--- config.mk ---
export PLATFORM = asap7
export DESIGN_NAME = uart_rx_fifo
export DESIGN_NICKNAME = d
export VERILOG_FILES = /design/src/rtl/uart_rx_fifo.sv
export SDC_FILE = /design/constraint.sdc
export NUM_CORES = 1
export LEC_CHECK = 0
export ABC_AREA = 1
export ABC_CLOCK_PERIOD_IN_PS = 360
export CORE_UTILIZATION = 25
export CORNER = BC
export CTS_CLUSTER_DIAMETER = 15
export CTS_CLUSTER_SIZE = 12
export DETAILED_ROUTE_END_ITERATION = 12
export DONT_BUFFER_PORTS = 1
export PLACE_DENSITY = 0.41
export SYNTH_ARGS = -nofsm -noshare
export SYNTH_HDL_FRONTEND = slang
export SYNTH_SLANG_ARGS = --single-unit
--- constraint.sdc ---
# times in ps, capacitances in fF
create_clock -name clk -period 360 [get_ports clk]
set_clock_uncertainty 20 [all_clocks]
set_input_delay 18 -clock clk [delete_from_list [all_inputs] [get_ports clk]]
set_output_delay 18 -clock clk [all_outputs]
set_load 1 [all_outputs]
--- src/rtl/uart_rx_fifo.sv ---
// uart_rx_fifo: 8N1 UART receiver, 16x oversampled with 3-sample majority vote, feeding a small byte FIFO.
// Ports: clk system clock; rst async active-low reset; rx serial line (idle high, async);
//   rd pop strobe; clr_err clears sticky flags; DO FIFO head byte (0 when empty);
//   STATUS {4'b0, busy, ovr, ferr, ready}; ready FIFO not empty; ferr sticky framing error;
//   ovr sticky overrun; busy frame in progress.
module uart_rx_fifo #(
  parameter int CLK_HZ     = 27000000,
  parameter int BAUD       = 115200,
  parameter int DIV        = (CLK_HZ + BAUD * 8) / (BAUD * 16),
  parameter int DEPTH_LOG2 = 2
) (
  input  logic       clk,
  input  logic       rst,
  input  logic       rx,
  input  logic       rd,
  input  logic       clr_err,
  output logic [7:0] DO,
  output logic [7:0] STATUS,
  output logic       ready,
  output logic       ferr,
  output logic       ovr,
  output logic       busy
);
  localparam int CW = $clog2(DIV);
  localparam logic [2:0] IDLE = 3'd0, START = 3'd1, DATA = 3'd2, STOP = 3'd3, BRK = 3'd4;
  logic [1:0] sync_q;
  logic prev_q;
  logic [2:0] state_q, state_d;
  logic [CW-1:0] cnt_q, cnt_d;
  logic [3:0] s_q, s_d;
  logic [2:0] bit_q, bit_d;
  logic [1:0] v_q, v_d;
  logic [7:0] sh_q, sh_d;
  logic [DEPTH_LOG2:0] wp_q, wp_d, rp_q, rp_d;
  logic ferr_q, ferr_d, ovr_q, ovr_d;
  logic [7:0] mem [1 << DEPTH_LOG2];
  logic rxs, tick, maj, s9, s15, push, ferr_set, empty, full, pop, wr, ovr_set;
  assign rxs = sync_q[1];
  assign tick = (state_q != IDLE) && (cnt_q == CW'(DIV - 1));
  assign maj = (v_q[0] & v_q[1]) | (v_q[0] & rxs) | (v_q[1] & rxs);
  assign s9 = tick && (s_q == 4'd9);
  assign s15 = tick && (s_q == 4'd15);
  always_comb begin
    state_d = state_q;
    cnt_d = (state_q == IDLE || tick) ? '0 : cnt_q + 1'b1;
    s_d = (state_q == IDLE) ? 4'd0 : s_q + {3'b000, tick};
    v_d = (tick && s_q == 4'd7) ? {v_q[1], rxs} : (tick && s_q == 4'd8) ? {rxs, v_q[0]} : v_q;
    bit_d = bit_q;
    sh_d = sh_q;
    push = 1'b0;
    ferr_set = 1'b0;
    case (state_q)
      IDLE: if (prev_q && !rxs) state_d = START;
      START: begin
        if (s9 && maj) state_d = IDLE;
        else if (s15) begin
          state_d = DATA;
          bit_d = 3'd0;
        end
      end
      DATA: begin
        if (s9) sh_d = {maj, sh_q[7:1]};
        if (s15) begin
          bit_d = bit_q + 3'd1;
          if (bit_q == 3'd7) state_d = STOP;
        end
      end
      STOP: begin
        // Returning to IDLE at mid stop bit leaves half a bit to catch a back-to-back start edge.
        if (s9 && maj) begin
          push = 1'b1;
          state_d = IDLE;
        end else if (s9) begin
          ferr_set = 1'b1;
          state_d = BRK;
        end
      end
      BRK: if (rxs) state_d = IDLE;
      default: state_d = IDLE;
    endcase
  end
  // Pointers carry one extra wrap bit so full and empty are distinguishable.
  assign empty = (wp_q == rp_q);
  assign full = (wp_q == (rp_q ^ {1'b1, {DEPTH_LOG2{1'b0}}}));
  assign pop = rd && !empty;
  assign wr = push && (!full || pop);
  assign ovr_set = push && full && !pop;
  assign wp_d = wp_q + (DEPTH_LOG2 + 1)'(wr);
  assign rp_d = rp_q + (DEPTH_LOG2 + 1)'(pop);
  assign ferr_d = ferr_set | (ferr_q & ~clr_err);
  assign ovr_d = ovr_set | (ovr_q & ~clr_err);
  always_ff @(posedge clk or negedge rst) begin
    if (!rst) begin
      sync_q <= 2'b11;
      prev_q <= 1'b1;
      state_q <= IDLE;
      cnt_q <= '0;
      s_q <= 4'd0;
      bit_q <= 3'd0;
      v_q <= 2'b00;
      sh_q <= 8'h00;
      wp_q <= '0;
      rp_q <= '0;
      ferr_q <= 1'b0;
      ovr_q <= 1'b0;
    end else begin
      sync_q <= {sync_q[0], rx};
      prev_q <= rxs;
      state_q <= state_d;
      cnt_q <= cnt_d;
      s_q <= s_d;
      bit_q <= bit_d;
      v_q <= v_d;
      sh_q <= sh_d;
      wp_q <= wp_d;
      rp_q <= rp_d;
      ferr_q <= ferr_d;
      ovr_q <= ovr_d;
    end
  end
  always_ff @(posedge clk) begin
    if (wr) mem[wp_q[DEPTH_LOG2-1:0]] <= sh_q;
  end
  // Head byte is forced to zero while empty so DO is defined out of reset.
  assign ready = !empty;
  assign DO = ready ? mem[rp_q[DEPTH_LOG2-1:0]] : 8'h00;
  assign ferr = ferr_q;
  assign ovr = ovr_q;
  assign busy = (state_q != IDLE);
  assign STATUS = {4'b0000, busy, ovr, ferr, ready};
endmodule

# ---- Word-level counts from Yosys, hierarchy flattened
# Memory sizes are Yosys's and may differ from the RTL's.
# Index checks and enable logic that the tools add are counted.
dict set report word_totals {
  reg_bits 35
  n_memories 1
  ram_bits 32
  latch_bits 0
  output_inout_bits 20
  in_bits 5
  wordCells 99
  mem_bits_ro 0
}
dict set report classes {
  mul 0
  bitwise_logic 12
  addsub 5
  n_div 0
  mux 24
  reduce_logical 24
  eq_ne 20
  shift 0
  order_cmp 0
}
# memory words word_bits read_ports rd_ports_with_merged_regs wr line_no
set memory_table {}
lappend memory_table {mem 4 8 1 0 1 36} ;# logic [7:0] mem [1 << DEPTH_LOG2];
# cell count
set op_table {}
lappend op_table {{$mux W3} 11}
lappend op_table {{$eq A4 B4 Y1 const B} 4}
lappend op_table {{$pmux W3 S5} 1}
lappend op_table {{$logic_and A1 B1 Y1} 11}
lappend op_table {{$ne A2 B2 Y1 const B} 5}
lappend op_table {{$mux W1} 8}
lappend op_table {{$mux W4} 2}
lappend op_table {{$mux W8} 1}
lappend op_table {{$add A3 B1 Y3} 2}
lappend op_table {{$eq A3 B2 Y1 const B} 2}
lappend op_table {{$eq A3 B3 Y1} 2}
lappend op_table {{$eq A3 B3 Y1 const B} 2}
lappend op_table {{$ne A3 B3 Y1 const B} 2}
lappend op_table {{$pmux W3 S2} 1}
lappend op_table {{$reduce_and A6 Y1} 1}
lappend op_table {{$and A1 B1 Y1} 5}
lappend op_table {{$add A4 B1 Y4} 1}
lappend op_table {{$add A4 B1 Y4 const B} 1}
lappend op_table {{$eq A4 B3 Y1 const B} 1}
lappend op_table {{$logic_not A1 Y1} 4}
lappend op_table {{$or A1 B1 Y1} 4}
lappend op_table {{$reduce_and A2 Y1} 2}
lappend op_table {{$reduce_and A4 Y1} 1}
lappend op_table {{$add A3 B1 Y3 const B} 1}
lappend op_table {{other kinds (7)} 10}

# ---- Longest topological paths before layout
# Gate-level depths: netlist (run 1).
dict set report logic_depth {
  depth_word 9
  ltp_mapped 10
  ltp_nobuf 10
}

# ---- Worst setup path after synthesis (run 1)
# OpenSTA, ideal clock, no wires.
dict set report synth_path {
  path_type {register -> register}
  from {register cnt_q[0]}
  to {memory mem[3][5]}
  setup_ps 14.8
  n_path_buf 1
  arrival_time_ps 201.5
  synth_period_minus_slack_ps 236.3
  path_stages_with_launch 11
  required_ps 325.2
  setup_slack_ps 123.7
  path_cell_list {DFFASRHQNx1 INVx3 NOR2x2 NAND2x2 NOR3x2 NAND3x2 NOR2x2 NAND2x2 BUFx12f NAND2x2 OAI21x1}
}
dict set report synth_between {
  elab_chain_cells 9
}
# element line_no
set synth_lines {}
lappend synth_lines {{start, declared} 29} ;# logic [CW-1:0] cnt_q, cnt_d;
lappend synth_lines {{start signal, assigned} 110} ;# cnt_q <= cnt_d;
lappend synth_lines {{$eq A4 B4 Y1} 39} ;# assign tick = (state_q != IDLE) && (cnt_q == CW'(DIV - 1));
lappend synth_lines {{$logic_and A1 B1 Y1} 39}
lappend synth_lines {{$logic_and A1 B1 Y1} 41} ;# assign s9 = tick && (s_q == 4'd9);
lappend synth_lines {{$logic_and A1 B1 Y1} 70} ;# if (s9 && maj) begin
lappend synth_lines {{$mux W1} 70}
lappend synth_lines {{$mux W1} 52} ;# case (state_q)
lappend synth_lines {{$logic_and A1 B1 Y1} 86} ;# assign wr = push && (!full || pop);
lappend synth_lines {{$mux W1} 122} ;# if (wr) mem[wp_q[DEPTH_LOG2-1:0]] <= sh_q;
lappend synth_lines {{$mux W1 (implied by the code)} 122}
lappend synth_lines {{end, declared} 36}
# Every way passes these cells.

# ---- Worst setup path in the final report (run 1)
dict set report layout_path {
  from {register state_q[2]}
  to {register wp_q[2]}
}
dict set report layout_between {
  elab_chain_cells 8
  elab_cells_between_ends 9
  classes_between {add/sub: 1; eq/ne: 1; mux: 2; reduce/logical: 5}
}
# element line_no
set layout_lines {}
lappend layout_lines {{start, declared} 28} ;# logic [2:0] state_q, state_d;
lappend layout_lines {{start signal, assigned} 109} ;# state_q <= state_d;
lappend layout_lines {{$reduce_bool A3 Y1} 39}
lappend layout_lines {{$logic_and A1 B1 Y1} 39}
lappend layout_lines {{$logic_and A1 B1 Y1} 41}
lappend layout_lines {{$logic_and A1 B1 Y1} 70}
lappend layout_lines {{$mux W1} 70}
lappend layout_lines {{$mux W1 (*)} 52}
lappend layout_lines {{$logic_and A1 B1 Y1 (*)} 86}
lappend layout_lines {{$add A3 B1 Y3 (*)} 88} ;# assign wp_d = wp_q + (DEPTH_LOG2 + 1)'(wr);
lappend layout_lines {{via wp_d[2]} 34} ;# logic [DEPTH_LOG2:0] wp_q, wp_d, rp_q, rp_d;
lappend layout_lines {{end signal, assigned} 115} ;# wp_q <= wp_d;
lappend layout_lines {{end, declared} 34}
# The timed path passes the listed nets; every way through them passes the cells marked *.
# A chain may end at the register's enable or synchronous reset.

==> flow_metrics.py, run 1 <==
metrics = {
    "run_status": {
        "run_status": "finished, final reports clean",
    },
    "route": {
        "detailroute.wirelength.m4_um": 42,
        "via_count": 3161,
        "m3_routed_length_um": 473,
        "finalWirelength_um": 970,
        "detail_route.iter0.violations": 63,
        "route.detailed.wl_per_inst_um": 1.717,
        "ant_nets": 0,
        "route.detailed.drc": 0,
        "wirelength_m2_um": 434,
        "detailedRoute.firstPassIterationCount": 2,
        "via_per_inst": 5.595,
    },
    "flow_run": {
        "max-cap-violations": 0,
    },
    "cells_and_area": {
        "diodes": 0,
        "post_route_cells_drive_above_1_share_pct": 25.60,
        "nNetsFinal": 457,
        "area.growth.synth_to_final_pct": 10.09,
    },
    "worst_setup_path": {
        "setup_crit_end_kind": "register",
        "timing.rr.end": "wp_q[2]$_DFF_PN0_",
        "regToRegSetupSlack_ps": 84,
        "start_kind": "register",
        "critPathArrivalTime_ps": 289,
        "worst_r2r_path_depth": 6,
        "worst-endpoint-required_ps": 373,
        "worst-path-max-fanout": 17,
        "classification_of_the_worst_setup_path": "register to register",
        "crit-reg2reg-launch": "state_q[2]$_DFFE_PN0P_",
    },
    "yosys": {
        "area_share_of_the_leading_cell_type_in_the_synthesized_netlist_pct": 24.36,
        "synth.yosys.seq_area_share_pct": 41.50,
        "synth_area_per_cell_um2": 0.1335,
        "ys_top_cells_by_area": "DFFASRHQNx1_ASAP7_75t_R (24%), DFFHQNx1_ASAP7_75t_R (17%), NAND2x1_ASAP7_75t_R (8.4%)",
        "yosys_warnings": 1,
        "synth.cell_area_um2": 54.46,
        "synth.lib_cells_used.distinct": 34,
        "synth_top_area_cell": "DFFASRHQNx1_ASAP7_75t_R",
        "synth-seq-cells": 67,
        "synthCells": 408,
    },
    "pwr": {
        "vdd_ir_drop_max_mv": 3.152,
        "power.density_nw_per_um2": 14210,
        "p_leak_nw": 32.07,
    },
    "floorplan": {
        "floorplan.die.width_um": 16.76,
        "die_area_um2": 280.8,
        "floorplan.initialDensity_pct": 25.43,
        "floorplan.rows": 54,
        "core_area_um2": 214.2,
        "design.portCount": 25,
        "die_y_um": 16.76,
    },
    "min_path": {
        "hold_path_end": "ovr$_DFF_PN0_",
        "worst_hold_path.num_cells": 5,
        "hold_class": "input port to register",
        "hold_path.startpoint": "rd",
    },
    "sta": {
        "post-route-worst-setup-slack_ps": 83.85,
        "timing.setup.tns_ps": 0,
        "fmaxAchievable_mhz": 3621,
        "timing.final.crit_period_ps": 276.1,
        "rsz0062_at_grt": "no",
        "slew_violations": 0,
        "final-setup-viol-count": 0,
        "timing.max_slew.rel_slack_pct": 63.75,
        "worst-slew-pin-transition_ps": 116.0,
        "finalHoldViolCount": 0,
        "post-route-period-util_pct": 76.71,
    },
    "clock_tree": {
        "clk_pin_slew_worst_paths_ps": 17,
        "htreeDepth": 3,
        "cts_tree": "built",
        "cts-root-buf": "BUFx4_ASAP7_75t_R",
        "clkSinkCount": 67,
        "cts_max_path_buffers": 2,
        "clk-insertion-delay-late_ps": 47,
        "tritoncts.num_buffers": 9,
    },
    "place": {
        "port_buffers": 0,
        "detailedPlace.worstSlack_ps": 86.23,
        "gp_congestion": 0.5262,
        "dp_hpwl_um": 705.4,
    },
    "global_routing": {
        "grt_pass1_wl_um": 1599,
        "grt_start_max_net_pins": 33,
        "number_of_global_route_vias_before_repair": 3088,
        "grt-ovfl-total": 0,
        "grtUsageTotal_pct": 4.520,
    },
}
## cell usage in the layout, fill, tap and decap left out
| cell type | synthesis | layout |
|---|---|---|
| INVx1_ASAP7_75t_R | 69 | 69 |
| NAND2x1_ASAP7_75t_R | 52 | 52 |
| OA21x2_ASAP7_75t_R | 44 | 44 |
| OAI21x1_ASAP7_75t_R | 39 | 39 |
| DFFASRHQNx1_ASAP7_75t_R | 35 | 35 |
| TIEHIx1_ASAP7_75t_R | 1 | 35 |
| DFFHQNx1_ASAP7_75t_R | 32 | 32 |
| NOR2x1_ASAP7_75t_R | 27 | 27 |
| BUFx2_ASAP7_75t_R | 22 | 24 |
| AO21x1_ASAP7_75t_R | 16 | 16 |
| AND3x1_ASAP7_75t_R | 11 | 11 |
| NAND3x1_ASAP7_75t_R | 11 | 11 |
| BUFx4_ASAP7_75t_R | 0 | 9 |
| XOR2x2_ASAP7_75t_R | 7 | 7 |
| NAND2x2_ASAP7_75t_R | 6 | 6 |
| AND2x2_ASAP7_75t_R | 4 | 4 |
| NOR2x2_ASAP7_75t_R | 4 | 4 |
| TIELOx1_ASAP7_75t_R | 1 | 4 |
| INVx3_ASAP7_75t_R | 1 | 3 |
| INVx2_ASAP7_75t_R | 3 | 3 |
| NOR3x1_ASAP7_75t_R | 2 | 2 |
| XOR2x1_ASAP7_75t_R | 2 | 2 |
| NAND3x2_ASAP7_75t_R | 2 | 2 |
| AO32x1_ASAP7_75t_R | 2 | 2 |
| AOI21x1_ASAP7_75t_R | 2 | 2 |
| BUFx3_ASAP7_75t_R | 2 | 2 |
| XNOR2x2_ASAP7_75t_R | 1 | 1 |
| AND2x4_ASAP7_75t_R | 1 | 1 |
| NOR3x2_ASAP7_75t_R | 1 | 1 |
| MAJx2_ASAP7_75t_R | 1 | 1 |
| OR2x2_ASAP7_75t_R | 1 | 1 |
| OR3x4_ASAP7_75t_R | 1 | 1 |
| OR5x1_ASAP7_75t_R | 1 | 1 |
| BUFx4f_ASAP7_75t_R | 0 | 1 |
| INVx5_ASAP7_75t_R | 0 | 1 |
| BUFx12_ASAP7_75t_R | 0 | 1 |
## power by group
part           internal, mW  switching, mW
logic                 0.167          0.186
registers             0.265         0.0317
clock network        0.0969          0.105
total                 0.529          0.323
## registers in the layout (all words and copies together) (netlist names)
name / flops
mem: 32
sh_q: 8
cnt_q: 4
s_q: 4
bit_q: 3
rp_q: 3
state_q: 3
wp_q: 3
sync_q: 2
v_q: 2
ferr: 1
ovr: 1
prev_q: 1
## worst max-delay path: stages, from the launching register on
cell                     delay (ps)
DFFASRHQNx1_ASAP7_75t_R          54
AND3x1_ASAP7_75t_R               48
NOR3x2_ASAP7_75t_R               26
NAND3x2_ASAP7_75t_R              17
NOR2x2_ASAP7_75t_R               19
NAND2x2_ASAP7_75t_R              39
XOR2x2_ASAP7_75t_R               35
## how the worst max path moves through the flow
stage,slack (ps),cells after the start,startpoint,end
floorplan,124,10,cnt_q[0]$_DFF_PN0_,mem[3][5]$_DFFE_PP_
global placement,86,6,state_q[2]$_DFFE_PN0P_,wp_q[2]$_DFF_PN0_
detailed placement,86,6,state_q[2]$_DFFE_PN0P_,wp_q[2]$_DFF_PN0_
CTS,81,5,rp_q[1]$_DFF_PN0_,DO[6]
global route,70,6,state_q[2]$_DFFE_PN0P_,wp_q[2]$_DFF_PN0_
finish,84,6,state_q[2]$_DFFE_PN0P_,wp_q[2]$_DFF_PN0_
## logic make-up (layout without fill, tap and decap cells)
group | after synthesis | after routing | synth area share [%]
simple gates | 124 | 124 | 24.10
xor+xnor | 10 | 10 | 2.999
flops | 67 | 67 | 41.50
other cells | 2 | 39 | 0.1606
fa+ha+maj | 1 | 1 | 0.2410
compound gates | 103 | 103 | 20.03
buf+inv | 101 | 113 | 10.98
## cells in the mapped netlist
master and count:
NOR3x1_ASAP7_75t_R 2, BUFx6f_ASAP7_75t_R 1, AND2x4_ASAP7_75t_R 1, OA21x2_ASAP7_75t_R 44, NOR3x2_ASAP7_75t_R 1, BUFx3_ASAP7_75t_R 2
INVx3_ASAP7_75t_R 1, DFFHQNx1_ASAP7_75t_R 32, NAND3x2_ASAP7_75t_R 2, AND2x2_ASAP7_75t_R 4, OR2x2_ASAP7_75t_R 1, NOR2x2_ASAP7_75t_R 4
TIEHIx1_ASAP7_75t_R 1, NAND3x1_ASAP7_75t_R 11, XNOR2x2_ASAP7_75t_R 1, DFFASRHQNx1_ASAP7_75t_R 35, TIELOx1_ASAP7_75t_R 1, OAI21x1_ASAP7_75t_R 39
OR3x4_ASAP7_75t_R 1, AO32x1_ASAP7_75t_R 2, AO21x1_ASAP7_75t_R 16, MAJx2_ASAP7_75t_R 1, XOR2x2_ASAP7_75t_R 7, AOI21x1_ASAP7_75t_R 2
NAND2x1_ASAP7_75t_R 52, INVx1_ASAP7_75t_R 69, BUFx12f_ASAP7_75t_R 3, NAND2x2_ASAP7_75t_R 6, NOR2x1_ASAP7_75t_R 27, AND3x1_ASAP7_75t_R 11
OR5x1_ASAP7_75t_R 1, BUFx2_ASAP7_75t_R 22, INVx2_ASAP7_75t_R 3, XOR2x1_ASAP7_75t_R 2
## repair_timing
action | CTS | global route
setup buffers | 0 | 0
endpoints found under the setup margin | 0 | 0
hold endpoints to repair | 43 | 0
gates resized for setup | 0 | 0
hold buffers | 22 | 0
## stage by stage
| stage | instances | cell area, µm² | total power, mW | hold slack, ps | utilization [%] |
|---|---|---|---|---|---|
| after floorplan | 445 | 56.07 | 0.6355 | -27.79 | - |
| after global placement | 527 | 56.69 | 0.6545 | -11.92 | 26.47 |
| after detailed placement | 527 | 56.69 | 0.6541 | -11.92 | 26.47 |
| after CTS | 565 | 59.95 | 0.8661 | 1.122 | 28.00 |
| after global routing | 565 | 59.95 | 0.8895 | 3.624 | 28.00 |
| final | 565 | 59.95 | 0.8520 | 4.159 | 28.00 |
## metal layers
layer  part of all wire (%)  global-route usage [%]
M3                       49                   9.002
M7                        0                       0
M5                      2.0                   1.181
M2                       45                   10.30
M4                      4.3                   1.558
M6                        0                       0
## cell type report
cell class | count | area [µm²]
clock inverter | 3 | 0.2479
clock buffer | 13 | 1.414
multi-input combinational | 238 | 25.79
fill | 979 | 154.2
inverter | 73 | 3.266
tie | 39 | 1.706
sequential | 67 | 22.60
tap | 108 | 3.149
timing repair buffer | 24 | 1.779
No activity file was read; power rests on OpenSTA's default activity.
==> inputs of run 2 (changes only) <==
Settings changed: ABC_CLOCK_PERIOD_IN_PS 360 to 280.
Clock period 360 ps to 280 ps, I/O delays scaled along.
==> flow_metrics.py, run 2 (synthesis results as in run 1) <==
metrics = {
    "route": {
        "detail_route.iter0.violations": 31,
        "detailroute.wirelength.m4_um": 42,
        "detailedRoute.firstPassIterationCount": 2,
        "via_count": 3171,
        "route.detailed.drc": 0,
        "via_per_inst": 5.534,
        "route.detailed.wl_per_inst_um": 1.635,
        "wirelength_m2_um": 402,
        "ant_nets": 0,
        "m3_routed_length_um": 471,
        "finalWirelength_um": 937,
    },
    "clock_tree": {
        "clk-insertion-delay-late_ps": 47,
        "htreeDepth": 3,
        "tritoncts.num_buffers": 9,
        "cts_tree": "built",
        "clkSinkCount": 67,
        "clk_pin_slew_worst_paths_ps": 17,
        "cts-root-buf": "BUFx4_ASAP7_75t_R",
        "cts_max_path_buffers": 2,
        "cts.repair_timing.setup_buffer_count": 0,
    },
    "floorplan": {
        "core_area_um2": 214.2,
        "floorplan.die.width_um": 16.76,
        "die_y_um": 16.76,
        "floorplan.initialDensity_pct": 25.43,
        "design.portCount": 25,
        "die_area_um2": 280.8,
        "floorplan.rows": 54,
    },
    "cells_and_area": {
        "final_core_utilization_pct": 28.62,
        "n_fill_cell": 996,
        "final_cell_mix": "INVx1_ASAP7_75t_R (69), NAND2x1_ASAP7_75t_R (52), OA21x2_ASAP7_75t_R (44)",
        "largest_register_ffs": 32,
        "leading_cell_type_in_the_layout_fill_and_taps_excluded": "INVx1_ASAP7_75t_R",
        "finish.cell_count_without_fillers": 573,
        "nNetsFinal": 465,
        "diodes": 0,
        "post_route_cells_drive_above_1_share_pct": 26.88,
        "area.growth.synth_to_final_pct": 12.53,
    },
    "place": {
        "dp_hpwl_um": 694.8,
        "numPlacedInstances": 533,
        "port_buffers": 0,
        "gp_congestion": 0.5275,
    },
    "worst_setup_path": {
        "worst_path_max_delay_cell": "INVx1_ASAP7_75t_R",
        "worst-path-max-fanout": 19,
        "worst_path_most_repeated_cell": "OA21x2_ASAP7_75t_R",
        "classification_of_the_worst_setup_path": "register to output pin",
        "critPathArrivalTime_ps": 233,
        "cp_cell_sequence": "BUFx3 -> INVx1 -> OA21x2 -> OA21x2 -> OA21x2",
        "max_stage_delay_ps": 48,
        "setup_crit_end_kind": "output pin",
        "worst-endpoint-required_ps": 246,
        "start_kind": "register",
    },
    "sta": {
        "worst-slew-pin-transition_ps": 112.3,
        "timing.max_slew.rel_slack_pct": 64.91,
        "finalHoldViolCount": 0,
        "rsz0062_at_grt": "no",
        "hold_slack_ps": 3.904,
        "post-route-period-util_pct": 95.29,
        "final-setup-viol-count": 0,
        "timing.final.crit_period_ps": 266.8,
        "timing.setup.tns_ps": 0,
        "fmaxAchievable_mhz": 3748,
        "slew_violations": 0,
    },
    "global_routing": {
        "number_of_global_route_vias_before_repair": 3088,
        "grt_pass1_wl_um": 1557,
        "grt-ovfl-total": 0,
        "grtUsageTotal_pct": 4.381,
        "grt_start_max_net_pins": 33,
    },
    "pwr": {
        "p_leak_nw": 33.75,
        "vdd_ir_drop_max_mv": 3.649,
        "power.density_nw_per_um2": 19220,
    },
    "min_path": {
        "hold_class": "input port to register",
    },
    "run_status": {
        "run_status": "finished, final reports clean",
    },
    "flow_run": {
        "max-cap-violations": 0,
    },
}
[run 2: cell type report]
cell class	count	area (µm²)	area share, %
multi-input combinational	238	25.79	42.09
sequential	67	22.60	36.88
inverter	73	3.266	5.330
tap	108	3.149	5.139
timing repair buffer	32	2.566	4.187
clock buffer	14	2.056	3.355
tie	39	1.706	2.784
clock inverter	2	0.1458	0.2379
[run 2: per-stage QoR]
step	power, mW	worst slack [ps]	area [µm²]
6_report	1.178	13.18	61.28
5_1_grt	1.227	2.073	61.28
4_1_cts	1.194	11.67	61.28
3_5_place_dp	0.8518	32.42	57.33
3_3_place_gp	0.8518	35.19	57.33
2_1_floorplan	0.8170	43.69	56.07
[run 2: routing by layer]
layer | GRT usage [%] | share of wire [%]
M7 | 0 | 0
M4 | 1.669 | 4.5
M3 | 8.799 | 50
M2 | 9.684 | 43
M6 | 0 | 0
M5 | 1.210 | 2.1
[run 2: repair_timing]
action                                  4_1_cts  5_1_grt
endpoints found under the setup margin        0        0
endpoints found under the hold margin        45        0
hold buffers                                 24        0
gates resized for setup                       0        0
[run 2: worst paths after layout]
| kind | slack, ps | to | cells past startpoint | from |
|---|---|---|---|---|
| worst max-delay path | 13 | DO[6] | 5 | rp_q[0]$_DFF_PN0_ |
| worst max register to register | 28 | mem[0][6]$_DFFE_PP_ | 7 | state_q[2]$_DFFE_PN0P_ |
| max in group asynchronous | 179 | wp_q[2]$_DFF_PN0_ | 7 | rst |
| worst min register to register | 12 | sync_q[1]$_DFF_PN1_ | 1 | sync_q[0]$_DFF_PN1_ |
| worst min-delay path | 4 | sync_q[0]$_DFF_PN1_ | 6 | rx |
| min in group asynchronous | 10 | sync_q[0]$_DFF_PN1_ | 7 | rst |
[run 2: where the power goes]
group          total (mW)  switching (mW)  internal [mW]
combinational       0.477           0.252          0.225
sequential          0.370          0.0296          0.341
clock               0.331           0.138          0.192
total                1.18           0.420          0.758
[run 2: critical path: cells and delay by family, from the launching register on]
family | cells | cell delay, ps
buf+inv | 2 | 74
compound gates | 3 | 59
flops | 1 | 46
==> inputs of run 3 (changes only) <==
Settings changed: ABC_AREA 1 to not set.
==> flow_metrics.py, run 3 <==
metrics = {
    "run_status": {
        "run_status": "finished, final reports clean",
    },
    "min_path": {
        "hold_class": "input port to async pin",
    },
    "sta": {
        "finalHoldViolCount": 0,
        "slew_violations": 0,
        "timing.final.crit_period_ps": 261.9,
        "worst-slew-pin-transition_ps": 118.8,
        "timing.setup.tns_ps": 0,
        "post-route-worst-setup-slack_ps": 18.09,
        "post-route-period-util_pct": 93.54,
        "timing.max_slew.rel_slack_pct": 62.88,
        "fmaxAchievable_mhz": 3818,
        "rsz0062_at_grt": "no",
        "final-setup-viol-count": 0,
    },
    "yosys": {
        "synthSimpleGateAreaFrac_pct": 20.19,
        "synthFlopType": "DFFASRHQNx1_ASAP7_75t_R",
        "synth_area_per_cell_um2": 0.1383,
        "postSynth.asyncResetShare_pct": 52.24,
        "ys_top_cells_by_area": "DFFASRHQNx1_ASAP7_75t_R (27%), DFFHQNx1_ASAP7_75t_R (19%), AOI21x1_ASAP7_75t_R (8.4%)",
        "synth.yosys.seq_area_share_pct": 46.30,
        "xor_and_xnor_area_share_after_synthesis_pct": 3.286,
        "synthMostInstantiatedCell": "INVx1_ASAP7_75t_R",
        "synthCells": 353,
        "synth.lib_cells_used.distinct": 30,
        "synth_comb_area_leader": "compound AO/OA/AOI/OAI gates",
        "synth_adder_area_share_pct": 0.2688,
        "synthTopCellsByCount": "INVx1_ASAP7_75t_R (40), AOI21x1_ASAP7_75t_R (35), DFFASRHQNx1_ASAP7_75t_R (35)",
        "yosys_warnings": 1,
        "area_share_of_the_leading_cell_type_in_the_synthesized_netlist_pct": 27.18,
        "synth-seq-cells": 67,
        "compound_cell_area_share_of_the_yosys_netlist_pct": 21.15,
        "synth_top_area_cell": "DFFASRHQNx1_ASAP7_75t_R",
        "synth.cell_area_um2": 48.81,
    },
    "place": {
        "gp_congestion": 0.5198,
        "dp_hpwl_um": 659.2,
        "numPlacedInstances": 475,
        "place_area_um2": 52.17,
        "detailedPlace.worstSlack_ps": 14.94,
        "port_buffers": 0,
    },
    "clock_tree": {
        "htreeDepth": 3,
        "clk-insertion-delay-late_ps": 47,
        "cts_max_path_buffers": 2,
        "cts.repair_timing.setup_buffer_count": 0,
        "clk_pin_slew_worst_paths_ps": 16,
        "cts-resized-gates": 0,
        "cts_tree": "built",
        "tritoncts.num_buffers": 9,
        "clkSinkCount": 67,
        "cts-root-buf": "BUFx4_ASAP7_75t_R",
    },
    "cells_and_area": {
        "stdcell_area_um2": 55.19,
        "multi_input_area_um2": 21.91,
        "nNetsFinal": 410,
        "final_cell_mix": "INVx1_ASAP7_75t_R (40), AOI21x1_ASAP7_75t_R (35), DFFASRHQNx1_ASAP7_75t_R (35), TIEHIx1_ASAP7_75t_R (35)",
        "largest_register_ffs": 32,
        "post_route_cells_drive_above_1_share_pct": 32.93,
        "area.growth.synth_to_final_pct": 13.05,
        "seq_area_um2": 22.60,
        "leading_cell_type_in_the_layout_fill_and_taps_excluded": "INVx1_ASAP7_75t_R",
        "diodes": 0,
        "finish.cell_count_without_fillers": 512,
        "n_fill_cell": 894,
    },
    "floorplan": {
        "die_y_um": 15.97,
        "core_area_um2": 191.8,
        "design.portCount": 25,
        "floorplan.rows": 51,
        "die_area_um2": 255.1,
        "floorplan.die.width_um": 15.97,
        "floorplan.initialDensity_pct": 25.44,
    },
    "route": {
        "via_count": 3046,
        "wirelength_m2_um": 412,
        "detailedRoute.firstPassIterationCount": 4,
        "via_per_inst": 5.949,
        "route.detailed.drc": 0,
        "detailroute.wirelength.m4_um": 50,
        "route.detailed.wl_per_inst_um": 1.770,
        "ant_nets": 0,
        "m3_routed_length_um": 426,
        "detail_route.iter0.violations": 87,
        "finalWirelength_um": 906,
    },
    "global_routing": {
        "grt_pass1_wl_um": 1470,
        "grt-ovfl-total": 0,
        "number_of_global_route_vias_before_repair": 2941,
        "grt_start_max_net_pins": 36,
        "grtUsageTotal_pct": 4.554,
    },
    "worst_setup_path": {
        "start_kind": "register",
        "setup_crit_end_kind": "register",
        "critPathArrivalTime_ps": 276,
        "classification_of_the_worst_setup_path": "register to register",
        "worst-path-max-fanout": 17,
        "worst-endpoint-required_ps": 294,
    },
    "flow_run": {
        "max-cap-violations": 0,
    },
    "pwr": {
        "power.density_nw_per_um2": 16380,
        "total_power_after_layout_mw": 0.9038,
        "p_leak_nw": 30.42,
        "vdd_ir_drop_max_mv": 3.939,
    },
}
## run 3: changes by cell type in the layout (fill, tap and decap cells not counted), sizes merged, moves of 10 or more
| cell | change |
|---|---|
| AOI21 | +33 |
| INV | -33 |
| AND2 | +13 |
| NAND3 | -13 |
| OAI21 | -37 |
| OA211 | +18 |
| OA21 | -16 |
| NAND2 | -26 |
| OR3 | +10 |
| NOR2 | -22 |
| AND3 | +11 |
## run 3: through the flow
stage          utilization [%]  hold WS, ps
2_1_floorplan                -       -31.79
3_3_place_gp             27.19       -18.02
3_5_place_dp             27.19       -18.25
4_1_cts                  28.77        1.767
5_1_grt                  28.77        1.094
6_report                 28.77        1.241
## run 3: report_power, final
group	total, mW	switching (mW)	internal, mW
clock	0.236	0.127	0.109
combinational	0.332	0.163	0.170
sequential	0.335	0.0135	0.322
total	0.904	0.304	0.600
## run 3: worst paths after layout
kind                                           from              endpoint  slack, ps  cells after the start
worst max-delay path             v_q[1]$_DFFE_PN0P_     wp_q[2]$_DFF_PN0_         18                      5
worst min-delay path                            rst  bit_q[1]$_DFFE_PN0P_          1                      4
worst max register to register   v_q[1]$_DFFE_PN0P_     wp_q[2]$_DFF_PN0_         18                      5
worst min register to register  sync_q[0]$_DFF_PN1_   sync_q[1]$_DFF_PN1_         12                      1
max in group asynchronous                       rst   sync_q[1]$_DFF_PN1_        188                      4
min in group clk                                 rx   sync_q[0]$_DFF_PN1_          5                      6
## run 3: final cells by class
type                    instances  share of cell area [%]
tie cells                      39                   3.091
clock buffers                  14                   2.431
inverters                      40                   3.170
multi-input cells             213                   39.71
repair buffers                 35                   4.993
clock inverters                 2                  0.2642
well taps                     102                   5.390
flip-flops and latches         67                   40.95
## run 3: timing repair
action	in CTS	in global routing
hold buffers	21	0
setup endpoints to repair	0	0
endpoints found under the hold margin	41	0
## run 3: cell families after synthesis
kind of cell | after synthesis
AOI/OAI and AO/OA | 93
xor gates and xnor gates | 10
adders and majority gates | 1
buffers and inverters | 71
DFF | 67
other | 2
and+or+nand+nor | 109
## run 3: layer usage
metal | global-route usage [%] | up-vias | share of wire (%)
M1 | - | 1232 | -
M7 | 0 | - | 0
M5 | 1.177 | 0 | 1.8
M2 | 10.25 | 1707 | 45
M6 | 0 | 0 | 0
M4 | 2.162 | 20 | 5.5
M3 | 8.699 | 87 | 47
## run 3: critical path, cell delays in order (launching register included)
cell and delay (ps):
DFFASRHQNx1_ASAP7_75t_R 48, MAJx2_ASAP7_75t_R 30, OR5x1_ASAP7_75t_R 39, OR5x1_ASAP7_75t_R 46
NOR2x2_ASAP7_75t_R 34, XNOR2x2_ASAP7_75t_R 30
